--- src/rtl/serializador_perfil.sv ---
// serializador_perfil: sends a captured 3-bit interface profile as a serial frame.
// Frame layout: start(0), perfil[0], perfil[1], perfil[2], even parity, stop(1).
// Each bit is held CICLOS_BIT clocks. All outputs are registered.
module serializador_perfil #(
  parameter int CICLOS_BIT = 4
) (
  input  logic       clk,
  input  logic       reset,
  input  logic [2:0] perfil,
  input  logic       enviar,
  output logic       tx,
  output logic       ocupado,
  output logic       concluido,
  output logic       descartado
);

  typedef enum logic [2:0] {
    OCIOSO,
    INICIO,
    DADOS,
    PARIDADE,
    PARADA
  } estado_t;

  localparam logic [7:0] ULTIMO = 8'(CICLOS_BIT - 1);

  estado_t    estado;
  logic [7:0] cnt;   // cycles spent on the current bit
  logic [1:0] idx;   // data bit index while in DADOS
  logic [2:0] cap;   // profile frozen at request time; tx never looks at perfil
  logic       fim;   // last cycle of the current bit

  assign fim = (cnt == ULTIMO);

  // Frame sequencer: state, bit timing and every registered output
  always_ff @(posedge clk or posedge reset) begin
    if (reset) begin
      estado     <= OCIOSO;
      cnt        <= '0;
      idx        <= '0;
      cap        <= '0;
      tx         <= 1'b1;
      ocupado    <= 1'b0;
      concluido  <= 1'b0;
      descartado <= 1'b0;
    end else begin
      // pulses last a single cycle unless re-armed below
      concluido  <= 1'b0;
      descartado <= 1'b0;
      case (estado)
        OCIOSO: begin
          cnt     <= '0;
          idx     <= '0;
          tx      <= 1'b1;
          ocupado <= 1'b0;
          if (enviar) begin
            if (perfil != 3'b000) begin
              cap     <= perfil;
              estado  <= INICIO;
              tx      <= 1'b0;
              ocupado <= 1'b1;
            end else begin
              descartado <= 1'b1;
            end
          end
        end
        INICIO: begin
          if (fim) begin
            cnt    <= '0;
            idx    <= '0;
            estado <= DADOS;
            tx     <= cap[0];
          end else begin
            cnt <= cnt + 8'd1;
          end
        end
        DADOS: begin
          if (fim) begin
            cnt <= '0;
            if (idx == 2'd2) begin
              idx    <= '0;
              estado <= PARIDADE;
              tx     <= ^cap;
            end else begin
              idx <= idx + 2'd1;
              tx  <= cap[idx + 2'd1];
            end
          end else begin
            cnt <= cnt + 8'd1;
          end
        end
        PARIDADE: begin
          if (fim) begin
            cnt    <= '0;
            estado <= PARADA;
            tx     <= 1'b1;
          end else begin
            cnt <= cnt + 8'd1;
          end
        end
        PARADA: begin
          if (fim) begin
            cnt       <= '0;
            estado    <= OCIOSO;
            tx        <= 1'b1;
            ocupado   <= 1'b0;
            concluido <= 1'b1;
          end else begin
            cnt <= cnt + 8'd1;
          end
        end
        default: begin
          estado  <= OCIOSO;
          cnt     <= '0;
          idx     <= '0;
          tx      <= 1'b1;
          ocupado <= 1'b0;
        end
      endcase
    end
  end

endmodule
--- config.mk ---
export PLATFORM = asap7
export DESIGN_NAME = serializador_perfil
export DESIGN_NICKNAME = d
export VERILOG_FILES = /design/src/rtl/serializador_perfil.sv
export SDC_FILE = /design/constraint.sdc
export NUM_CORES = 1
export LEC_CHECK = 0
export BUFFER_PORTS_ARGS = -buffer_cell BUFx2_ASAP7_75t_R
export CAP_MARGIN = 10
export CORE_ASPECT_RATIO = 1.75
export CORE_MARGIN = 1
export CORE_UTILIZATION = 25
export CORNER = WC
export CTS_BUF_LIST = BUFx2_ASAP7_75t_R
export DETAILED_ROUTE_END_ITERATION = 16
export SLEW_MARGIN = 30
export SYNTH_ARGS = -nofsm -noshare
export SYNTH_HDL_FRONTEND = slang
export SYNTH_SLANG_ARGS = --single-unit
--- constraint.sdc ---
# times in ps, capacitances in fF
create_clock -name clk -period 890 [get_ports clk]
set_input_delay 178 -clock clk [delete_from_list [all_inputs] [get_ports clk]]
set_output_delay 178 -clock clk [all_outputs]
set_load 0.5 [all_outputs]
## Word level (Yosys, flattened, before mapping)

Index checks and enable logic that the tools add are counted.

| operators by class | value |
|---|---|
| bitwise operators | 2 |
| $add $sub $neg | 2 |
| multiplexer cells | 31 |
| equal/unequal tests | 14 |
| $lt $le $gt $ge | 1 |
| reductions and logical operators | 11 |

Operators by type and width:

| operator | number |
|---|---|
| $mux 3 | 7 |
| $mux 8 | 2 |
| $pmux 3 s5 | 1 |
| $mux 1 | 14 |
| $ne 2x2->1 const B | 7 |
| $reduce_and 3->1 | 3 |
| $add 8x1->8 const B | 1 |
| $eq 8x2->1 const B | 1 |
| $reduce_and 7->1 | 1 |
| $eq 3x2->1 const B | 2 |
| $mux 2 | 3 |
| $pmux 2 s3 | 1 |
| $pmux 1 s4 | 1 |
| $reduce_or 4->1 | 1 |
| $eq 3x1->1 const B | 1 |
| $eq 3x3->1 const B | 1 |
| $logic_not 3->1 | 1 |
| $lt 2x3->1 const B | 1 |
| $pmux 1 s3 | 1 |
| $reduce_bool 3->1 | 1 |
| $reduce_or 3->1 | 1 |
| $reduce_xor 3->1 | 1 |
| $add 2x1->2 const B | 1 |
| $bmux 1 s2 | 1 |
| other kinds (5) | 6 |

| word-level totals | value |
|---|---|
| bits in registers | 20 |
| word-level logic and storage cells | 69 |
| output and inout port bits | 4 |

## Depth between registers and ports, before layout

Gate-level depths: netlist (run 1).

| logic depth | value |
|---|---|
| depth after elaboration | 6 |
| mapped depth | 7 |
| mapped depth without buffers | 5 |

## Least setup slack after synthesis (run 1)

Ideal clock, no wire load.

| path | value |
|---|---|
| kind | register to register |
| start | register cnt[0] |
| end | register cnt[7] |
| setup time | 33.2 ps |
| data arrival time | 372.2 ps |
| cell stages (with the launch flop) | 6 |
| data required time | 856.8 ps |
| slack | 484.6 ps |
| cells stage by stage | DFFASRHQNx1 > OR4x1 > OR3x1 > OR2x2 > XOR2x2 > AND2x4 |

| on the way | value |
|---|---|
| longest elaborated chain between the ends | 3 |

Ends and longest elaborated chain:

| what | RTL line | RTL |
|---|---|---|
| start, declared | 28 | `logic [7:0] cnt;` |
| start signal, assigned | 74 | `cnt <= cnt + 8'd1;` |
| start signal, assigned | 89 | `cnt <= cnt + 8'd1;` |
| start signal, assigned | 98 | `cnt <= cnt + 8'd1;` |
| $add 8x1->8 / $eq 8x2->1 (equally long branches) | - |  |
| $mux 8 (*) (2 in a row) | - |  |

Every way passes the cells marked *; elsewhere a longest branch is shown, timed or not.
A chain may end at the register's enable or synchronous reset.

## Worst setup path in the final report (run 1)

| path | value |
|---|---|
| start | register estado[2] |
| end | register idx[1] |

| on the way | value |
|---|---|
| longest elaborated chain between the ends | 4 |

Ends and longest elaborated chain:

| what | RTL line | RTL |
|---|---|---|
| start, declared | 27 | `estado_t estado;` |
| start signal, assigned | 38 | `estado <= OCIOSO;` |
| start signal, assigned | 59 | `estado <= INICIO;` |
| start signal, assigned | 71 | `estado <= DADOS;` |
| $eq 3x3->1 / $eq 3x2->1 (equally long branches) | 50 | `case (estado)` |
| $reduce_or 2->1 (no source line) | - |  |
| $not 1->1 (no source line) | - |  |
| $reduce_and 3->1 (no source line) | - |  |
| end signal, assigned | 85 | `idx <= idx + 2'd1;` |
| end, declared | 29 | `logic [1:0] idx;` |

Several ways; a longest one is shown, not always the timed one.

==> qor.csv, run 1 <==
stage;metric;value;unit
pwr;power.leakage;0.174;µW
routing;drt_iter0_markers;11;
clock_tree;holdBufCountCts;0;
synth;synth.avg_cell_area;0.144;µm²
placement;place_inst;215;
status;status;finished, final reports clean;
sta;finalSetupViolCount;0;
die;ioPinCount;10;
cells_and_area;antennaDiodeCount;0;
worst_setup_path;timing.rr.start;estado[2]$_DFFE_PP0P_;
sta;timing.slew.headroom;53.2;%
clock_tree;cts_tree;done;
pwr;ir_drop;644;µV
clock_tree;cts-buffers-inserted;3;
sta;fin_tns_setup;0;ps
global_routing;grt_pass1_wl;471;µm
routing;drcViolationCount;0;
sta;timing.final.crit_period;439;ps
global_routing;overflow;0;
routing;postRouteAntennaNets;0;
worst_setup_path;r2r_slack;451;ps
sta;max_freq;2280;MHz
synth;ys_ff_latch;20;
die;initial_core_util;25.4;%
placement;hpwl;226;µm
die;dieArea;102;µm²
clock_tree;cts_setup_buffers;0;
worst_setup_path;cp.arrival;486;ps
die;die_w;8.08;µm
synth;synth_cell_types;30;
routing;wl_m4;15;µm
routing;wl;281;µm
clock_tree;cts.sinks;20;
cells_and_area;fill_cells;325;
placement;numPortBuffers;9;
global_routing;grt_max_degree;21;
worst_setup_path;crit_start;estado[2]$_DFFE_PP0P_;
clock_tree;ctsHtreeMaxLevel;1;
routing;wl_per_cell;1.29;µm
clock_tree;clk_pin_slew;50;ps
cells_and_area;drive_above_1_share;25.7;%
placement;placed_cell_area;19.6;µm²
synth;syn-cell-area;16.2;µm²
cells_and_area;nets;148;
cells_and_area;fin_util;31.2;%
synth;yosys_warnings;1;
worst_setup_path;required;938;ps
sta;period_share;49.3;%
routing;routed_via_density;4.93;
clock_tree;root_buffer;BUFx2;
clock_tree;ctsResizeCount;0;
sta;rsz0062_at_grt;false;
die;core;63.7;µm²
die;rows;39;
sta;hold_violations;0;
worst_setup_path;critPathLaunchType;flip-flop;
global_routing;track_usage;3.61;%
routing;vias;1075;
routing;m2Wirelength;95;µm
sta;finalMaxSlewViolations;0;
synth;synthCells;112;
clock_tree;clock_path_buffers;2;
routing;wl_m3;159;µm
flow_run;cap_violations;0;
hold_path;hold_start;ocupado$_DFFE_PP0P_;
routing;first_pass_iters;2;
worst_setup_path;worst_setup_path_end_kind;flip-flop;
synth;yosysSeqAreaShare;46.9;%
sta;worst_pin_slew;150;ps
sta;finalClockSkew;6.57;ps
hold_path;hold_path_class;reg -> reg;
pwr;powerDensity;3390;mW/mm²
cells_and_area;fin_area;19.9;µm²
placement;place.gp.congestion;0.486;
worst_setup_path;path_class;reg -> reg;
clock_tree;clk_latency;67;ps
cells_and_area;layout.cells.non_filler;218;
global_routing;grt_pass1_vias;1038;
cells_and_area;area_delta_synth_final;22.8;%
die;fp.dieH;12.6;µm
cells_and_area;mostFrequentLayoutCells;20 x DFFASRHQNx1, 20 x TIEHIx1, 14 x INVx1, 13 x BUFx2, 9 x AND4x1;
worst_setup_path;cp_max_fo;13;
-- final cells by class --
class	count	area [µm²]	area share, %
sequential	20	7.58	38.2
clock buffer	3	0.219	1.10
inverter	14	0.612	3.08
timing repair buffer	10	0.729	3.67
multi-input combinational	73	7.57	38.1
tie	20	0.875	4.41
tap	78	2.27	11.5
-- metal layers --
layer	GRT usage, %	part of all wire, %
M4	0.764	5.3
M5	1.60	3.6
M6	0	0
M7	0	0
M3	8.24	57
M2	6.84	34
-- Yosys cell counts --
cell / count / area [µm²]
AND2x4: 1 / 0.146
OR4x1: 2 / 0.204
BUFx4f: 1 / 0.117
AND2x2: 4 / 0.350
XNOR2x1: 1 / 0.175
OA22x2: 1 / 0.146
DFFASRHQNx1: 20 / 7.58
NAND2x2: 1 / 0.146
AND4x2: 1 / 0.117
BUFx3: 2 / 0.175
XOR2x2: 3 / 0.481
AO21x2: 3 / 0.306
AO21x1: 7 / 0.612
AO221x1: 1 / 0.146
BUFx2: 1 / 0.0729
AOI21x1: 2 / 0.233
NAND2x1: 5 / 0.437
OAI21x1: 3 / 0.350
INVx1: 14 / 0.612
OA21x2: 4 / 0.408
AO32x1: 2 / 0.233
AND4x1: 9 / 0.919
TIEHIx1: 1 / 0.0437
AND3x1: 7 / 0.612
AO22x1: 1 / 0.131
XNOR2x2: 1 / 0.160
OR3x1: 8 / 0.700
OA211x2: 1 / 0.117
NOR2x1: 2 / 0.175
OR2x2: 3 / 0.262
-- cell families after synthesis --
kind of cell           share of synthesized area, %
XOR/XNOR                                       5.05
flip-flops                                     46.9
AND/OR/NAND/NOR                                25.2
AO/OA/AOI/OAI                                  16.6
buffers and inverters                          6.04
other                                         0.271
-- per-stage QoR --
stage               power, µW  worst slack, ps  hold WS [ps]
floorplan                55.8              485          79.7
global placement         59.4              452          83.7
detailed placement       59.5              451          85.2
CTS                      67.8              454          84.2
global route             70.5              437          88.2
finish                   67.3              451          83.6
-- path summary, 6_finish.rpt --
kind	to	depth (start not counted)
worst max-delay path	idx[1]$_DFFE_PP0P_	5
worst min-delay path	ocupado$_DFFE_PP0P_	1
worst max register to register	idx[1]$_DFFE_PP0P_	5
worst min register to register	ocupado$_DFFE_PP0P_	1
max in group asynchronous	tx$_DFFE_PP1P_	3
min in group asynchronous	ocupado$_DFFE_PP0P_	3
-- power breakdown --
group          internal, µW  switching [µW]  total, µW
clock network          2.74            5.91       8.65
registers              21.9            6.61       28.5
logic                  15.5            14.6       30.2
total                  40.1            27.1       67.3
-- worst max-delay path, stage by stage (launching register included) --
cell,delay [ps]
DFFASRHQNx1,156
INVx1,74
XNOR2x1,55
OR2x2,55
AO32x1,45
AO21x2,31
-- sequential cells by signal, indices dropped and copies added, names as in the netlist --
name / flops
concluido: 1
descartado: 1
ocupado: 1
idx: 2
tx: 1
cnt: 8
estado: 3
cap: 3
Note: power is estimated with default switching activity, not from simulation.
==> inputs of run 2 (changes only) <==
--- a/config.mk
+++ b/config.mk
@@ -5,6 +5,7 @@
 export SDC_FILE = /design/constraint.sdc
 export NUM_CORES = 1
 export LEC_CHECK = 0
+export ABC_AREA = 1
 export BUFFER_PORTS_ARGS = -buffer_cell BUFx2_ASAP7_75t_R
 export CAP_MARGIN = 10
 export CORE_ASPECT_RATIO = 1.75
==> constraint.sdc (replaced) <==
# times in ps, capacitances in fF
create_clock -name clk -period 429 [get_ports clk]
set_input_delay 85.8 -clock clk [delete_from_list [all_inputs] [get_ports clk]]
set_output_delay 85.8 -clock clk [all_outputs]
set_load 0.5 [all_outputs]
==> qor.csv, run 2 <==
stage;metric;value;unit;change
status;status;finished, final reports clean;;
routing;m2Wirelength;97;µm;+2.1%
placement;numPortBuffers;9;;unchanged
synth;yosysSeqAreaShare;39.4;%;-7.5 points
cells_and_area;seq_area;7.58;µm²;unchanged
placement;post-place-ws;28.4;ps;-422 ps
routing;routed_via_density;4.51;;-8.5%
cells_and_area;top_register;cnt;;
sta;period_share;94.0;%;+45 points
worst_setup_path;path_cells;BUFx2, INVx4, NAND3x2, NAND2x2, NOR2x2, NOR2x2, AND2x4, AOI21x1;;
synth;synth_comb_area_leader;simple AND/OR/NAND/NOR gates;;
hold_path;hold_path_class;in -> async;;
global_routing;grt_max_degree;13;;-38%
worst_setup_path;cp_max_fo;6;;-7
sta;worst_pin_slew;142;ps;-7.50 ps
synth;syn-cell-area;19.2;µm²;+19%
sta;hold_violations;0;;unchanged
synth;yosys_warnings;1;;unchanged
synth;synth_xor_xnor_area_share;1.67;%;-3.4 points
cells_and_area;fill_cells;370;;+14%
sta;finalSetupViolCount;0;;unchanged
cells_and_area;mostFrequentLayoutCells;21 x INVx1, 20 x DFFASRHQNx1, 20 x TIEHIx1, 19 x NOR2x1, 16 x BUFx2;;
synth;ys_ff_latch;20;;unchanged
sta;timing.final.crit_period;403;ps;-35.4 ps
routing;drt_iter0_markers;19;;+8
clock_tree;cts_setup_buffers;0;;unchanged
sta;finalClockSkew;7.69;ps;+1.12 ps
clock_tree;ctsHtreeMaxLevel;1;;unchanged
clock_tree;holdBufCountCts;0;;unchanged
routing;wl;307;µm;+9.3%
cells_and_area;area_delta_synth_final;23.9;%;
cells_and_area;nets;180;;+22%
sta;rsz0062_at_grt;false;;
placement;hpwl;273;µm;+21%
cells_and_area;multiInputGateArea;10.2;µm²;+35%
synth;synthCells;136;;+21%
sta;setup_ws;25.9;ps;-426 ps
pwr;powerDensity;10600;mW/mm²;+210%
die;rows;42;;+7.7%
die;core;74.7;µm²;+17%
routing;vias;1160;;+7.9%
cells_and_area;antennaDiodeCount;0;;unchanged
worst_setup_path;critPathTopFamily;simple AND/OR/NAND/NOR gates;;
worst_setup_path;crit_slowest_cell;DFFASRHQNx1;;
worst_setup_path;crit_top_cell;NOR2x2;;
pwr;ir_drop;1650;µV;+160%
worst_setup_path;critPathLaunchType;flip-flop;;
clock_tree;cts-buffers-inserted;3;;unchanged
clock_tree;cts_tree;done;;
clock_tree;cts.sinks;20;;unchanged
synth;synth.avg_cell_area;0.142;µm²;-2.0%
worst_setup_path;cp_num_buf_inv;2;;+1
placement;place.gp.congestion;0.487;;+0.35%
synth;synth_area_leaders;DFFASRHQNx1 39%, NOR2x1 8.6%, OAI21x1 6.7%;;
die;ioPinCount;10;;unchanged
routing;first_pass_iters;2;;unchanged
clock_tree;clk_latency;70;ps;+2 ps
routing;wl_m4;8;µm;-47%
pwr;power.leakage;0.203;µW;+17%
die;dieArea;117;µm²;+15%
clock_tree;clk_pin_slew;57;ps;+7 ps
cells_and_area;largest_register_ff_count;8;;unchanged
routing;postRouteAntennaNets;0;;unchanged
sta;timing.slew.headroom;55.5;%;+2.3 points
routing;wl_m3;192;µm;+21%
cells_and_area;mostFrequentLayoutCell;INVx1;;
synth;ys_top_cells_by_count;21 x INVx1, 20 x DFFASRHQNx1, 19 x NOR2x1, 11 x OAI21x1, 10 x NAND2x1;;
die;die_w;8.63;µm;+6.8%
worst_setup_path;worst_setup_path_end_kind;flip-flop;;
synth;yosysMostFrequentCell;INVx1;;
routing;drcViolationCount;0;;unchanged
global_routing;grt_pass1_wl;533;µm;+13%
die;initial_core_util;25.8;%;+0.37 points
worst_setup_path;cp.arrival;448;ps;-38 ps
clock_tree;ctsResizeCount;0;;unchanged
cells_and_area;drive_above_1_share;27.2;%;+1.5 points
synth;synth_compound_area_share;16.8;%;+0.23 points
synth;async_flop_share;100;%;unchanged
global_routing;grt_pass1_vias;1190;;+15%
clock_tree;clock_path_buffers;2;;unchanged
worst_setup_path;path_class;reg -> reg;;
worst_setup_path;slowest_delay;89;ps;-67 ps
routing;wl_per_cell;1.19;µm;-7.3%
die;fp.dieH;13.6;µm;+7.7%
synth;synth_top_area_share;39.4;%;-7.5 points
cells_and_area;top_regs;cnt x8, cap x3, estado x3;;
clock_tree;root_buffer;BUFx2;;
synth;synth-main-ff-cell;DFFASRHQNx1;;
synth;yosys.area_share.simple;34.6;%;+9.5 points
synth;yosys.area_share.adder;0;%;unchanged
flow_run;cap_violations;0;;unchanged
sta;finalMaxSlewViolations;0;;unchanged
worst_setup_path;required;474;ps;-463 ps
sta;fin_tns_setup;0;ps;unchanged
cells_and_area;fin_util;31.9;%;+0.75 points
synth;synth_top_cell_by_area;DFFASRHQNx1;;
synth;synth_cell_types;29;;-3.3%
global_routing;overflow;0;;unchanged
global_routing;track_usage;3.64;%;+0.031 points
sta;max_freq;2480;MHz;+8.8%
==> run 2: cell types whose count changed in the layout (fill, tap and decap cells not counted), sizes merged, moves of 3 or more <==
cell / change
AND3: -3
AND4: -10
BUF: +5
INV: +12
NAND2: +8
NAND3: +7
NOR2: +20
OA21: -3
OAI21: +8
OR3: -5
==> run 2: path summary, 6_finish.rpt <==
path                                          to  cells after the start  slack (ps)                   from
setup / recovery                  tx$_DFFE_PP1P_                      8          26  estado[2]$_DFFE_PP0P_
setup reg to reg                  tx$_DFFE_PP1P_                      8          26  estado[2]$_DFFE_PP0P_
max in group asynchronous  estado[1]$_DFFE_PP0P_                      3         268                  reset
min in group clk              cap[0]$_DFFE_PP0P_                      2          38              perfil[0]
hold reg to reg                   tx$_DFFE_PP1P_                      2         104         tx$_DFFE_PP1P_
hold / removal                  cnt[2]$_DFF_PP0_                      2          37                  reset
==> run 2: cell families after synthesis <==
kind of cell / after synthesis
other: 1
xor gates and xnor gates: 2
and+or+nand+nor: 58
buffers and inverters: 26
DFF: 20
AOI/OAI and AO/OA: 29
==> run 2: area by class of cell <==
cell class | instances | share of cell area (%)
Clock buffer | 3 | 0.917
Clock inverter | 1 | 0.306
Inverter | 25 | 5.26
Multi-Input combinational cell | 89 | 42.8
Sequential cell | 20 | 31.8
Tap cell | 84 | 10.3
Tie cell | 20 | 3.67
Timing Repair Buffer | 15 | 4.95
==> run 2: power by group <==
| group | total, µW | internal [µW] | switching [µW] | leakage (µW) |
|---|---|---|---|---|
| clock | 20.0 | 6.46 | 13.5 | 0.00389 |
| combinational | 167 | 67.4 | 99.4 | 0.158 |
| sequential | 65.8 | 53.3 | 12.4 | 0.0411 |
| total | 253 | 127 | 125 | 0.203 |
==> run 2: metal layers <==
metal / vias up / global-route usage (%) / part of all wire [%]
M7: - / 0 / 0
M6: 0 / 0 / 0
M5: 0 / 1.28 / 2.9
M4: 9 / 0.796 / 2.6
M3: 17 / 9.35 / 63
M2: 657 / 5.92 / 32
M1: 477 / - / -
==> run 2: per-stage QoR <==
step	cells	total power, µW	instance area [µm²]	hold slack (ps)
2_1_floorplan	155	213	20.1	88.5
3_3_place_gp	253	236	23.6	107
3_5_place_dp	253	236	23.6	107
4_1_cts	257	256	23.9	35.9
5_1_grt	257	267	23.9	34.2
6_report	257	253	23.9	36.9
